===== src/rtl/io_uart_mmio_pkg.sv =====
// Shared register map, bit positions and TX state encoding for the MMIO UART.
// Replaces the former defines.vh offsets with typed package constants.
package io_uart_mmio_pkg;

    localparam int XLEN = 32;

    typedef enum logic [1:0] {
        UART_REG_TXDATA  = 2'd0,
        UART_REG_STATUS  = 2'd1,
        UART_REG_BAUDDIV = 2'd2,
        UART_REG_CTRL    = 2'd3
    } uart_reg_e;

    localparam int STATUS_FULL    = 0;
    localparam int STATUS_EMPTY   = 1;
    localparam int STATUS_BUSY    = 2;
    localparam int STATUS_OVF     = 3;
    localparam int STATUS_CNT_LSB = 8;

    localparam int CTRL_ENABLE = 0;
    localparam int CTRL_IRQ_EN = 1;

    typedef enum logic [1:0] {
        TX_IDLE,
        TX_START,
        TX_DATA,
        TX_STOP
    } tx_state_e;

    // A divider of zero would stall the bit timer, so it behaves as one.
    function automatic logic [15:0] eff_div(input logic [15:0] d);
        return (d == '0) ? 16'd1 : d;
    endfunction

endpackage


===== src/rtl/io_uart_mmio_sync_fifo.sv =====
// Synchronous FIFO with occupancy count; a pop frees a slot for a push in the same cycle.
module io_uart_mmio_sync_fifo #(
    parameter int WIDTH = 8,
    parameter int DEPTH = 8
) (
    input  logic                     clk,
    input  logic                     rst_n,
    input  logic                     push,
    input  logic [WIDTH-1:0]         wdata,
    input  logic                     pop,
    output logic [WIDTH-1:0]         rdata,
    output logic                     full,
    output logic                     empty,
    output logic [$clog2(DEPTH):0]   count
);

    localparam int AW = $clog2(DEPTH);
    localparam int CW = AW + 1;

    logic [WIDTH-1:0] mem [DEPTH];
    logic [AW-1:0]    wr_ptr;
    logic [AW-1:0]    rd_ptr;
    logic             do_push;
    logic             do_pop;

    assign full    = (count == CW'(DEPTH));
    assign empty   = (count == '0);
    assign do_pop  = pop && !empty;
    assign do_push = push && (!full || do_pop);
    assign rdata   = mem[rd_ptr];

    always_ff @(posedge clk) begin
        if (do_push) begin
            mem[wr_ptr] <= wdata;
        end
    end

    // Pointers are AW bits wide, so they wrap modulo DEPTH on their own.
    always_ff @(posedge clk or negedge rst_n) begin
        if (!rst_n) begin
            wr_ptr <= '0;
            rd_ptr <= '0;
            count  <= '0;
        end else begin
            if (do_push) begin
                wr_ptr <= wr_ptr + 1'b1;
            end
            if (do_pop) begin
                rd_ptr <= rd_ptr + 1'b1;
            end
            case ({do_push, do_pop})
                2'b10:   count <= count + 1'b1;
                2'b01:   count <= count - 1'b1;
                default: count <= count;
            endcase
        end
    end

endmodule


===== src/rtl/io_uart_mmio.sv =====
// MMIO slave on the IO window: register decode, 1-cycle handshake, TX FIFO and 8N1 transmitter.
module io_uart_mmio
    import io_uart_mmio_pkg::*;
#(
    parameter int FIFO_DEPTH   = 8,
    parameter int BAUD_DIV_RST = 434
) (
    input  logic            clk,
    input  logic            rst_n,
    input  logic            io_mmio_req,
    input  logic            io_mmio_we,
    input  logic [XLEN-1:0] io_mmio_addr,
    input  logic [XLEN-1:0] io_mmio_wdata,
    output logic [XLEN-1:0] io_mmio_rdata,
    output logic            io_mmio_ready,
    output logic            uart_tx,
    output logic            tx_irq
);

    localparam int CW = $clog2(FIFO_DEPTH) + 1;

    logic            ready_q;
    logic [XLEN-1:0] rdata_q;
    logic [15:0]     baud_div_q;
    logic            ctrl_en;
    logic            ctrl_irq_en;
    logic            ovf_q;

    logic            accept;
    uart_reg_e       reg_sel;
    logic            wr_txdata;
    logic [XLEN-1:0] read_mux;

    logic            fifo_pop;
    logic [7:0]      fifo_rdata;
    logic            fifo_full;
    logic            fifo_empty;
    logic [CW-1:0]   fifo_count;

    tx_state_e       state;
    logic [15:0]     timer;
    logic [15:0]     div_q;
    logic [2:0]      bit_idx;
    logic [7:0]      shift;
    logic            tx_q;

    logic            unused_bits;

    assign unused_bits = ^{io_mmio_addr[XLEN-1:4], io_mmio_addr[1:0], io_mmio_wdata[XLEN-1:16]};

    assign accept    = io_mmio_req && !ready_q;
    assign reg_sel   = uart_reg_e'(io_mmio_addr[3:2]);
    assign wr_txdata = accept && io_mmio_we && (reg_sel == UART_REG_TXDATA);
    assign fifo_pop  = (state == TX_IDLE) && ctrl_en && !fifo_empty;

    io_uart_mmio_sync_fifo #(
        .WIDTH(8),
        .DEPTH(FIFO_DEPTH)
    ) u_fifo (
        .clk   (clk),
        .rst_n (rst_n),
        .push  (wr_txdata),
        .wdata (io_mmio_wdata[7:0]),
        .pop   (fifo_pop),
        .rdata (fifo_rdata),
        .full  (fifo_full),
        .empty (fifo_empty),
        .count (fifo_count)
    );

    always_comb begin
        read_mux = '0;
        case (reg_sel)
            UART_REG_TXDATA: read_mux = '0;
            UART_REG_STATUS: begin
                read_mux[STATUS_FULL]               = fifo_full;
                read_mux[STATUS_EMPTY]              = fifo_empty;
                read_mux[STATUS_BUSY]               = (state != TX_IDLE);
                read_mux[STATUS_OVF]                = ovf_q;
                read_mux[STATUS_CNT_LSB +: CW]      = fifo_count;
            end
            UART_REG_BAUDDIV: read_mux[15:0] = baud_div_q;
            UART_REG_CTRL: begin
                read_mux[CTRL_ENABLE] = ctrl_en;
                read_mux[CTRL_IRQ_EN] = ctrl_irq_en;
            end
        endcase
    end

    always_ff @(posedge clk or negedge rst_n) begin
        if (!rst_n) begin
            ready_q     <= 1'b0;
            rdata_q     <= '0;
            baud_div_q  <= 16'(BAUD_DIV_RST);
            ctrl_en     <= 1'b1;
            ctrl_irq_en <= 1'b0;
            ovf_q       <= 1'b0;
        end else begin
            ready_q <= accept;
            if (accept) begin
                rdata_q <= io_mmio_we ? '0 : read_mux;
            end
            // A push into a full FIFO only counts as dropped if no pop frees a slot this cycle.
            if (wr_txdata && fifo_full && !fifo_pop) begin
                ovf_q <= 1'b1;
            end
            if (accept && io_mmio_we) begin
                case (reg_sel)
                    UART_REG_STATUS: begin
                        if (io_mmio_wdata[STATUS_OVF]) begin
                            ovf_q <= 1'b0;
                        end
                    end
                    UART_REG_BAUDDIV: baud_div_q <= io_mmio_wdata[15:0];
                    UART_REG_CTRL: begin
                        ctrl_en     <= io_mmio_wdata[CTRL_ENABLE];
                        ctrl_irq_en <= io_mmio_wdata[CTRL_IRQ_EN];
                    end
                    default: ;
                endcase
            end
        end
    end

    always_ff @(posedge clk or negedge rst_n) begin
        if (!rst_n) begin
            state   <= TX_IDLE;
            timer   <= '0;
            div_q   <= 16'd1;
            bit_idx <= '0;
            shift   <= '0;
            tx_q    <= 1'b1;
        end else begin
            case (state)
                TX_IDLE: begin
                    tx_q <= 1'b1;
                    if (fifo_pop) begin
                        shift <= fifo_rdata;
                        div_q <= eff_div(baud_div_q);
                        timer <= eff_div(baud_div_q) - 16'd1;
                        tx_q  <= 1'b0;
                        state <= TX_START;
                    end
                end
                TX_START: begin
                    if (timer == '0) begin
                        timer   <= div_q - 16'd1;
                        bit_idx <= '0;
                        tx_q    <= shift[0];
                        state   <= TX_DATA;
                    end else begin
                        timer <= timer - 16'd1;
                    end
                end
                TX_DATA: begin
                    if (timer == '0) begin
                        timer <= div_q - 16'd1;
                        if (bit_idx == 3'd7) begin
                            tx_q  <= 1'b1;
                            state <= TX_STOP;
                        end else begin
                            bit_idx <= bit_idx + 3'd1;
                            shift   <= shift >> 1;
                            tx_q    <= shift[1];
                        end
                    end else begin
                        timer <= timer - 16'd1;
                    end
                end
                TX_STOP: begin
                    if (timer == '0) begin
                        state <= TX_IDLE;
                    end else begin
                        timer <= timer - 16'd1;
                    end
                end
                default: state <= TX_IDLE;
            endcase
        end
    end

    assign uart_tx       = tx_q;
    assign tx_irq        = fifo_empty && ctrl_irq_en;
    assign io_mmio_ready = ready_q;
    assign io_mmio_rdata = ready_q ? rdata_q : '0;

endmodule


===== config.mk =====
export PLATFORM = asap7
export DESIGN_NAME = io_uart_mmio
export DESIGN_NICKNAME = d
export VERILOG_FILES = /design/src/rtl/io_uart_mmio_pkg.sv /design/src/rtl/io_uart_mmio_sync_fifo.sv /design/src/rtl/io_uart_mmio.sv
export SDC_FILE = /design/constraint.sdc
export NUM_CORES = 1
export LEC_CHECK = 0
export ABC_AREA = 1
export CAP_MARGIN = 20
export CORE_MARGIN = 1
export CORE_UTILIZATION = 58
export CORNER = BC
export CTS_BUF_LIST = BUFx8_ASAP7_75t_R BUFx16f_ASAP7_75t_R
export DETAILED_ROUTE_END_ITERATION = 7
export DONT_BUFFER_PORTS = 1
export PLACE_DENSITY = 0.76
export SETUP_SLACK_MARGIN = 40.0
export SLEW_MARGIN = 20
export SYNTH_ARGS = -nofsm -noshare
export SYNTH_HDL_FRONTEND = slang
export SYNTH_HIERARCHICAL = 1
export SYNTH_MINIMUM_KEEP_SIZE = 0
export SYNTH_SLANG_ARGS = --single-unit

===== constraint.sdc =====
# times in ps, capacitances in fF
create_clock -name clk -period 353 [get_ports clk]
set_input_delay 52.95 -clock clk [delete_from_list [all_inputs] [get_ports clk]]
set_output_delay 52.95 -clock clk [all_outputs]
set_load 5 [all_outputs]

# [After elaboration in Yosys (flattened, before gate mapping)]
# Memory sizes are Yosys's and may differ from the RTL's.
# Cells that the tools add are included.
[op_classes] add_sub_neg=8 n_eq_ne=17 mux=38 n_reduce_logical=34
[ops] operator="two-way mux 16 bit" n=5
[ops] operator="case mux 16 bit (3 select lines)" n=1
[ops] operator="subtractor 16 x 1 -> 16 bit (second input constant)" n=3
[ops] operator="zero test 16 bit" n=2
[ops] operator="two-way mux 32 bit" n=1
[ops] operator="two-way mux 8 bit" n=3
[ops] operator="case mux 2 bit (4 select lines)" n=2
[ops] operator="case mux 4 bit (2 select lines)" n=2
[ops] operator="case mux 8 bit (2 select lines)" n=1
[ops] operator="inequality test 2 bit (second input constant)" n=7
[ops] operator="== test 2 bit (second input constant)" n=5
[ops] operator="logical AND 1 bit" n=10
[ops] operator="two-way mux 1 bit" n=10
[ops] operator="two-way mux 2 bit" n=5
[ops] operator="adder 3 x 1 -> 3 bit (second input constant)" n=3
[ops] operator="two-way mux 3 bit" n=3
[ops] operator="two-way mux 4 bit" n=2
[ops] operator="AND reduction 2 bit" n=4
[ops] operator="AND reduction 4 bit" n=2
[ops] operator="nonzero test 2 bit" n=4
[ops] operator="== test 2 x 1 -> 1 bit (second input constant)" n=3
[ops] operator="case mux 3 bit (2 select lines)" n=1
[ops] operator="AND reduction 5 bit" n=1
[ops] operator="adder 4 x 1 -> 4 bit (second input constant)" n=1
[ops] operator="other kinds (12)" n=16
[word_totals] reg_bits=108 mem_bits_rw=64 input_bits=68 output_inout_bits=35 word_cells=113 memories=1
[mem_list] name="u_fifo.mem" depth=8 word_bits=8 read_ports=1 rd_clocked_by_memory_dff=0 write_ports=1 line_no="io_uart_mmio_sync_fifo.sv:20" text="logic [WIDTH-1:0] mem [DEPTH];"

# [Depth between registers and ports, before layout]
[logic_depth] ltp_word=10 mapped_depth=13 depth_no_buf=12

# [Cells and area by module]
# The synthesis kept the hierarchy.
[modules_own_cells] mod="io_uart_mmio" n_inst=1 cells_per_inst=632 area_each_um2=82.246 seq_area_each_um2=31.085
[modules_own_cells] mod="io_uart_mmio_sync_fifo" n_inst=1 cells_per_inst=494 area_each_um2=60.609 seq_area_each_um2=22.453

# [Worst setup path after synthesis]
# No wires, ideal clock.
[synth_path] kind="reg-to-reg" startpoint="register u_fifo.count[1]" endpoint="register u_fifo.count[2]" setup_ps=15.0 arrival_ps=291.2 required_ps=338.0 path_slack_ps=46.8 stages_incl_launch_ff=14 n_path_buf=1 period_less_slack_ps=306.2 path_cell_list="DFFASRHQNx1 -> NAND2x2 -> NOR2x1 -> NOR2x1 -> AND2x4 -> BUFx2 -> OAI21x1 -> NOR2x1 -> FAx1 -> INVx1 -> NOR2x1 -> INVx1 -> NAND3x1 -> NAND2x1"
[synth_via] elab_chain_len=8 word_cells_on_any_way=14 classes_between="add/sub (2); eq/ne (3); mux (1); reduce/logical (8)"
[synth_lines] item="from (decl)" line_no="io_uart_mmio_sync_fifo.sv:14" text="output logic [$clog2(DEPTH):0] count"
[synth_lines] item="from (signal assigned)" line_no="io_uart_mmio_sync_fifo.sv:52" text="2'b10: count <= count + 1'b1;"
[synth_lines] item="from (signal assigned)" line_no="io_uart_mmio_sync_fifo.sv:53" text="2'b01: count <= count - 1'b1;"
[synth_lines] item="from (signal assigned)" line_no="io_uart_mmio_sync_fifo.sv:54" text="default: count <= count;"
[synth_lines] item="zero test 4 bit *" line_no="io_uart_mmio_sync_fifo.sv:27" text="assign empty = (count == '0);"
[synth_lines] item="via fifo_empty" line_no="io_uart_mmio.sv:37" text="logic fifo_empty;"
[synth_lines] item="zero test 1 bit *" line_no="io_uart_mmio.sv:54" text="assign fifo_pop = (state == TX_IDLE) && ctrl_en && !fifo_empty;"
[synth_lines] item="logical AND 1 bit *" line_no="io_uart_mmio.sv:54"
[synth_lines] item="via fifo_pop" line_no="io_uart_mmio.sv:34" text="logic fifo_pop;"
[synth_lines] item="logical AND 1 bit *" line_no="io_uart_mmio_sync_fifo.sv:28" text="assign do_pop = pop && !empty;"
[synth_lines] item="logical OR 1 bit" line_no="io_uart_mmio_sync_fifo.sv:29" text="assign do_push = push && (!full || do_pop);"
[synth_lines] item="logical AND 1 bit" line_no="io_uart_mmio_sync_fifo.sv:29"
[synth_lines] item="== test 2 x 1 -> 1 bit / == test 2 bit (equally long branches)" line_no="io_uart_mmio_sync_fifo.sv:51" text="case ({do_push, do_pop})"
[synth_lines] item="case mux 4 bit (2 select lines) / nonzero test 2 bit (equally long branches)"
# Mark *: on every way through the listed nets, which the timed path passes. The rest lies on a longest branch.
# A chain may end at the register's enable or synchronous reset.

# [Worst setup path after layout]
[layout_path] startpoint="register u_fifo.count[1]" endpoint="register u_fifo.count[2]"
[layout_via] elab_chain_len=8 word_cells_on_any_way=14 classes_between="add/sub (2); eq/ne (3); mux (1); reduce/logical (8)"
[layout_lines] item="zero test 4 bit *" line_no="io_uart_mmio_sync_fifo.sv:27"
[layout_lines] item="via fifo_empty" line_no="io_uart_mmio.sv:37"
[layout_lines] item="zero test 1 bit *" line_no="io_uart_mmio_sync_fifo.sv:28, io_uart_mmio.sv:54"
[layout_lines] item="logical AND 1 bit" line_no="io_uart_mmio.sv:54"
[layout_lines] item="logical AND 1 bit *" line_no="io_uart_mmio_sync_fifo.sv:28"
[layout_lines] item="logical OR 1 bit" line_no="io_uart_mmio_sync_fifo.sv:29"
[layout_lines] item="logical AND 1 bit" line_no="io_uart_mmio_sync_fifo.sv:29"
[layout_lines] item="== test 2 x 1 -> 1 bit / == test 2 bit (equally long branches)" line_no="io_uart_mmio_sync_fifo.sv:51"
[layout_lines] item="case mux 4 bit (2 select lines) / nonzero test 2 bit (equally long branches)"
# Marked as above.

==> impl_results.md <==
* Status: completed
* Largest net degree at the start of global routing at 88
* IO Count at 103
* Comb power frac at 41.3%
* Post-synth top area share at 24.4%
* Worst min path class: primary input to register
* P per Cell Area at 22,200 nW/um^2
* Chip height at 17.7 microns
* Die Wd at 17.7 microns
* Worst Path Max Fanout at 19
* Core area at 241 sq um
* Initial Util at 59.3%
* Fin cells at 1,340
* M4 wire length at 367 microns
* Net Sw Power at 0.00140 W
* DRC at 0
* Part of the power in the clock network at 25.6%
* Clock-pin slew reported for the worst setup and hold paths after clock tree synthesis at 13 ps
* Design area at 157 sq um
* Worst rel slew slack at 38.7%
* Initial DRT Pass Iterations at 4
* Vias in the first global route at 8,454
* Synth top area cells: DFFASRHQNx1, NOR2x1, DFFHQNx1
* Most common cell after layout, fill and taps aside: NOR2x1
* Layout cell share with drive strength beyond 1 at 13.9%
* Peak VDD IR at 7.62 mV
* Max Cap Viol at 0
* Skew-Pair Late Insertion Delay at 63 ps
* Area growth, synth to finish at 9.56%
* Global-route wire length before repair at 4420 microns
* Register area share after synthesis at 37.5%
* Post-synthesis cell area at 143 sq um
* Detailed Route WL at 2800 microns
* Root Buffer: BUFx8
* Wire length per cell at 2.09 microns
* CTS max path bufs at 2
* Crit path DAT at 342 ps
* Initial drt markers at 242
* Crit-path cells: NAND2x2 > NOR2x1 > NOR2x1 > AND2x4 > OAI21x1 > NOR2x2 > FAx1 > INVx1 > NOR2x1 > INVx1 > NAND3x1 > NAND2x1
* Placed insts at 1,292
* Compound-Gate Fraction of Synth Area at 23.5%
* Post-synthesis adder-cell area fraction at 0.143%
* Placement Cell Area at 146 sq um
* NumNets Final at 1,282
* Crit path max-delay cell type: DFFASRHQNx1
* Antenna-violating nets left at 0
* Synth cell types at 46
* RSZ-0062 raised after global routing: false
* All-Layer GR Usage at 10.8%
* GP Congestion at 0.577
* Number of fillers in the final layout at 1,231
* Setup CP Type: register to register
* TritonCTS Buffers at 17
* Wl on M2 at 1050 microns
* Overflow after GRT at 0
* Commonest cells after routing, fill and taps aside: NOR2x1, INVx1, AOI21x1
* Vias at 9,411
* Worst Max-Slew Pin Slew at 196 ps
* Yosys reg bits at 156
* Top FF cell, synth: DFFASRHQNx1
* Max Clk Rate at 3380 MHz
* Xor and xnor area share after synthesis at 2.69%
* Die area at 313 sq um
* Clk sinks at 156
* Fraction of registers with async set/reset at 59.0%
* Worst Clk Skew at 8.50 ps
* Worst setup EP type: register
* H-tree Lvls at 4
* PortBufs at 0
* Final setup TNS at 0 ps
* LEAKAGE at 82.6 nW
* Simple-gate share of the synthesized area at 26.6%
* Post-CTS setup buffer count at 0
* Most used cell, CP: NOR2x1
* Worst Path Required at 399 ps
* Slowest cell delay on critical path at 53 ps
* Setup violators final at 0
* YS warnings at 33
* Min Clock Period, post-route at 296 ps
* CTS tree: done
* Switching Share at 40.2%
* Period utilization at 83.9%
* Max Slew Vio Count at 0
* Main combinational cell family by area after synthesis: simple AND/OR/NAND/NOR gates
* Part of the power in registers at 33.1%
* M3 wire length at 1320 microns
* Internal power at 0.00208 W
* Post-DP HPWL at 1960 microns
* Syn Area/Cell at 0.127 sq um
* Startpoint Class: register
* Gate count of the mapped netlist at 1,126
* Ant. Diodes at 0
* Synth area leader: DFFASRHQNx1
* # rows at 57
* Final count of hold timing violations at 0
* Vias/cell at 7.02
-- synth_stat cells (4+ instances only) --
| master | instances |
|---|---|
| BUFx2 | 55 |
| AND2x2 | 25 |
| AO22x1 | 16 |
| NOR2x2 | 6 |
| NOR3x1 | 5 |
| OAI21x1 | 31 |
| AOI22x1 | 11 |
| NAND2x2 | 16 |
| XOR2x2 | 22 |
| INVx1 | 164 |
| AOI221x1 | 10 |
| NAND3x1 | 9 |
| AO221x1 | 6 |
| OA21x2 | 23 |
| NAND2x1 | 66 |
| BUFx3 | 4 |
| DFFASRHQNx1 | 92 |
| BUFx4f | 4 |
| NOR2x1 | 231 |
| AND3x1 | 38 |
| AOI21x1 | 98 |
| DFFHQNx1 | 64 |
| AO32x1 | 8 |
| AO21x1 | 92 |
-- power by group through the flow --
| stage | Clock (W) | Combinational (W) | Sequential [W] |
|---|---|---|---|
| after floorplan | 0 | 0.00133 | 0.00113 |
| after global placement | 0 | 0.00139 | 0.00116 |
| after detailed placement | 0 | 0.00140 | 0.00117 |
| after CTS | 0.000891 | 0.00143 | 0.00115 |
| after global routing | 0.000916 | 0.00150 | 0.00117 |
| final | 0.000892 | 0.00143 | 0.00115 |
-- path summary, 6_finish.rpt --
path / slack [ps] / end / from / cells past startpoint
min in group asynchronous: 8 / ctrl_en / rst_n / 2
max: 57 / u_fifo/count[2] / u_fifo/count[1] / 12
min: 2 / baud_div_q[4] / io_mmio_wdata[4] / 2
min reg2reg: 39 / bit_idx[2] / bit_idx[2] / 1
max reg2reg: 57 / u_fifo/count[2] / u_fifo/count[1] / 12
max in group asynchronous: 213 / baud_div_q[8] / rst_n / 3
-- metal layers --
layer  GRT usage [%]  share of wire, %  up-vias
M3              20.5                47      601
M1                 -                 -     3648
M7                 0                 0        -
M4              4.37                13       65
M6                 0                 0        0
M5              2.05               2.3        0
M2              26.3                37     5097
-- worst max-delay path: cells and delay by family (launching register included) --
family	cells	cell delay, ps
buf+inv	2	30
simple gates	8	143
flops	1	53
compound gates	1	29
fa+ha+maj	1	22
-- metrics by stage --
step / util, % / setup WS, ps / power (W) / hold WS (ps)
2_1_floorplan: - / 46.8 / 0.00246 / 27.2
3_3_place_gp: 60.7 / 55.0 / 0.00255 / 38.3
3_5_place_dp: 60.7 / 52.7 / 0.00257 / 38.8
4_1_cts: 64.9 / 49.0 / 0.00348 / 1.26
5_1_grt: 64.9 / 41.7 / 0.00358 / 0.875
6_report: 64.9 / 56.9 / 0.00348 / 2.46
-- state kept, by name, summed over array words and instances (netlist names) --
name	cells
baud_div_q	16
bit_idx	3
ctrl_en	1
ctrl_irq_en	1
div_q	16
io_mmio_ready	1
ovf_q	1
rdata_q	16
shift	8
state	2
timer	16
u_fifo/count	4
u_fifo/mem	64
u_fifo/rd_ptr	3
u_fifo/wr_ptr	3
uart_tx	1
-- kinds of logic (layout without fill, tap and decap cells) --
family | count (synthesis) | after routing
AO/OA/AOI/OAI | 299 | 299
AND/OR/NAND/NOR | 403 | 403
XOR/XNOR | 24 | 24
adder cells (fa/ha/maj) | 1 | 1
buffers and inverters | 240 | 235
flip-flops | 156 | 156
other | 3 | 108
-- timing repair --
item,CTS,global route
setup endpoints to repair,0,1
hold endpoints to repair,151,1
hold buffers,15,1
-- area by class of cell --
class | instances | area (sq um) | area share (%)
multi-input combinational | 727 | 75.6 | 48.3
timing repair buffer | 33 | 2.81 | 1.80
clock buffer | 20 | 6.27 | 4.01
tie | 108 | 4.72 | 3.02
tap | 114 | 3.32 | 2.12
inverter | 170 | 7.61 | 4.86
sequential | 156 | 53.5 | 34.2
clock inverter | 12 | 2.61 | 1.67
No activity file was read; power rests on OpenSTA's default activity.
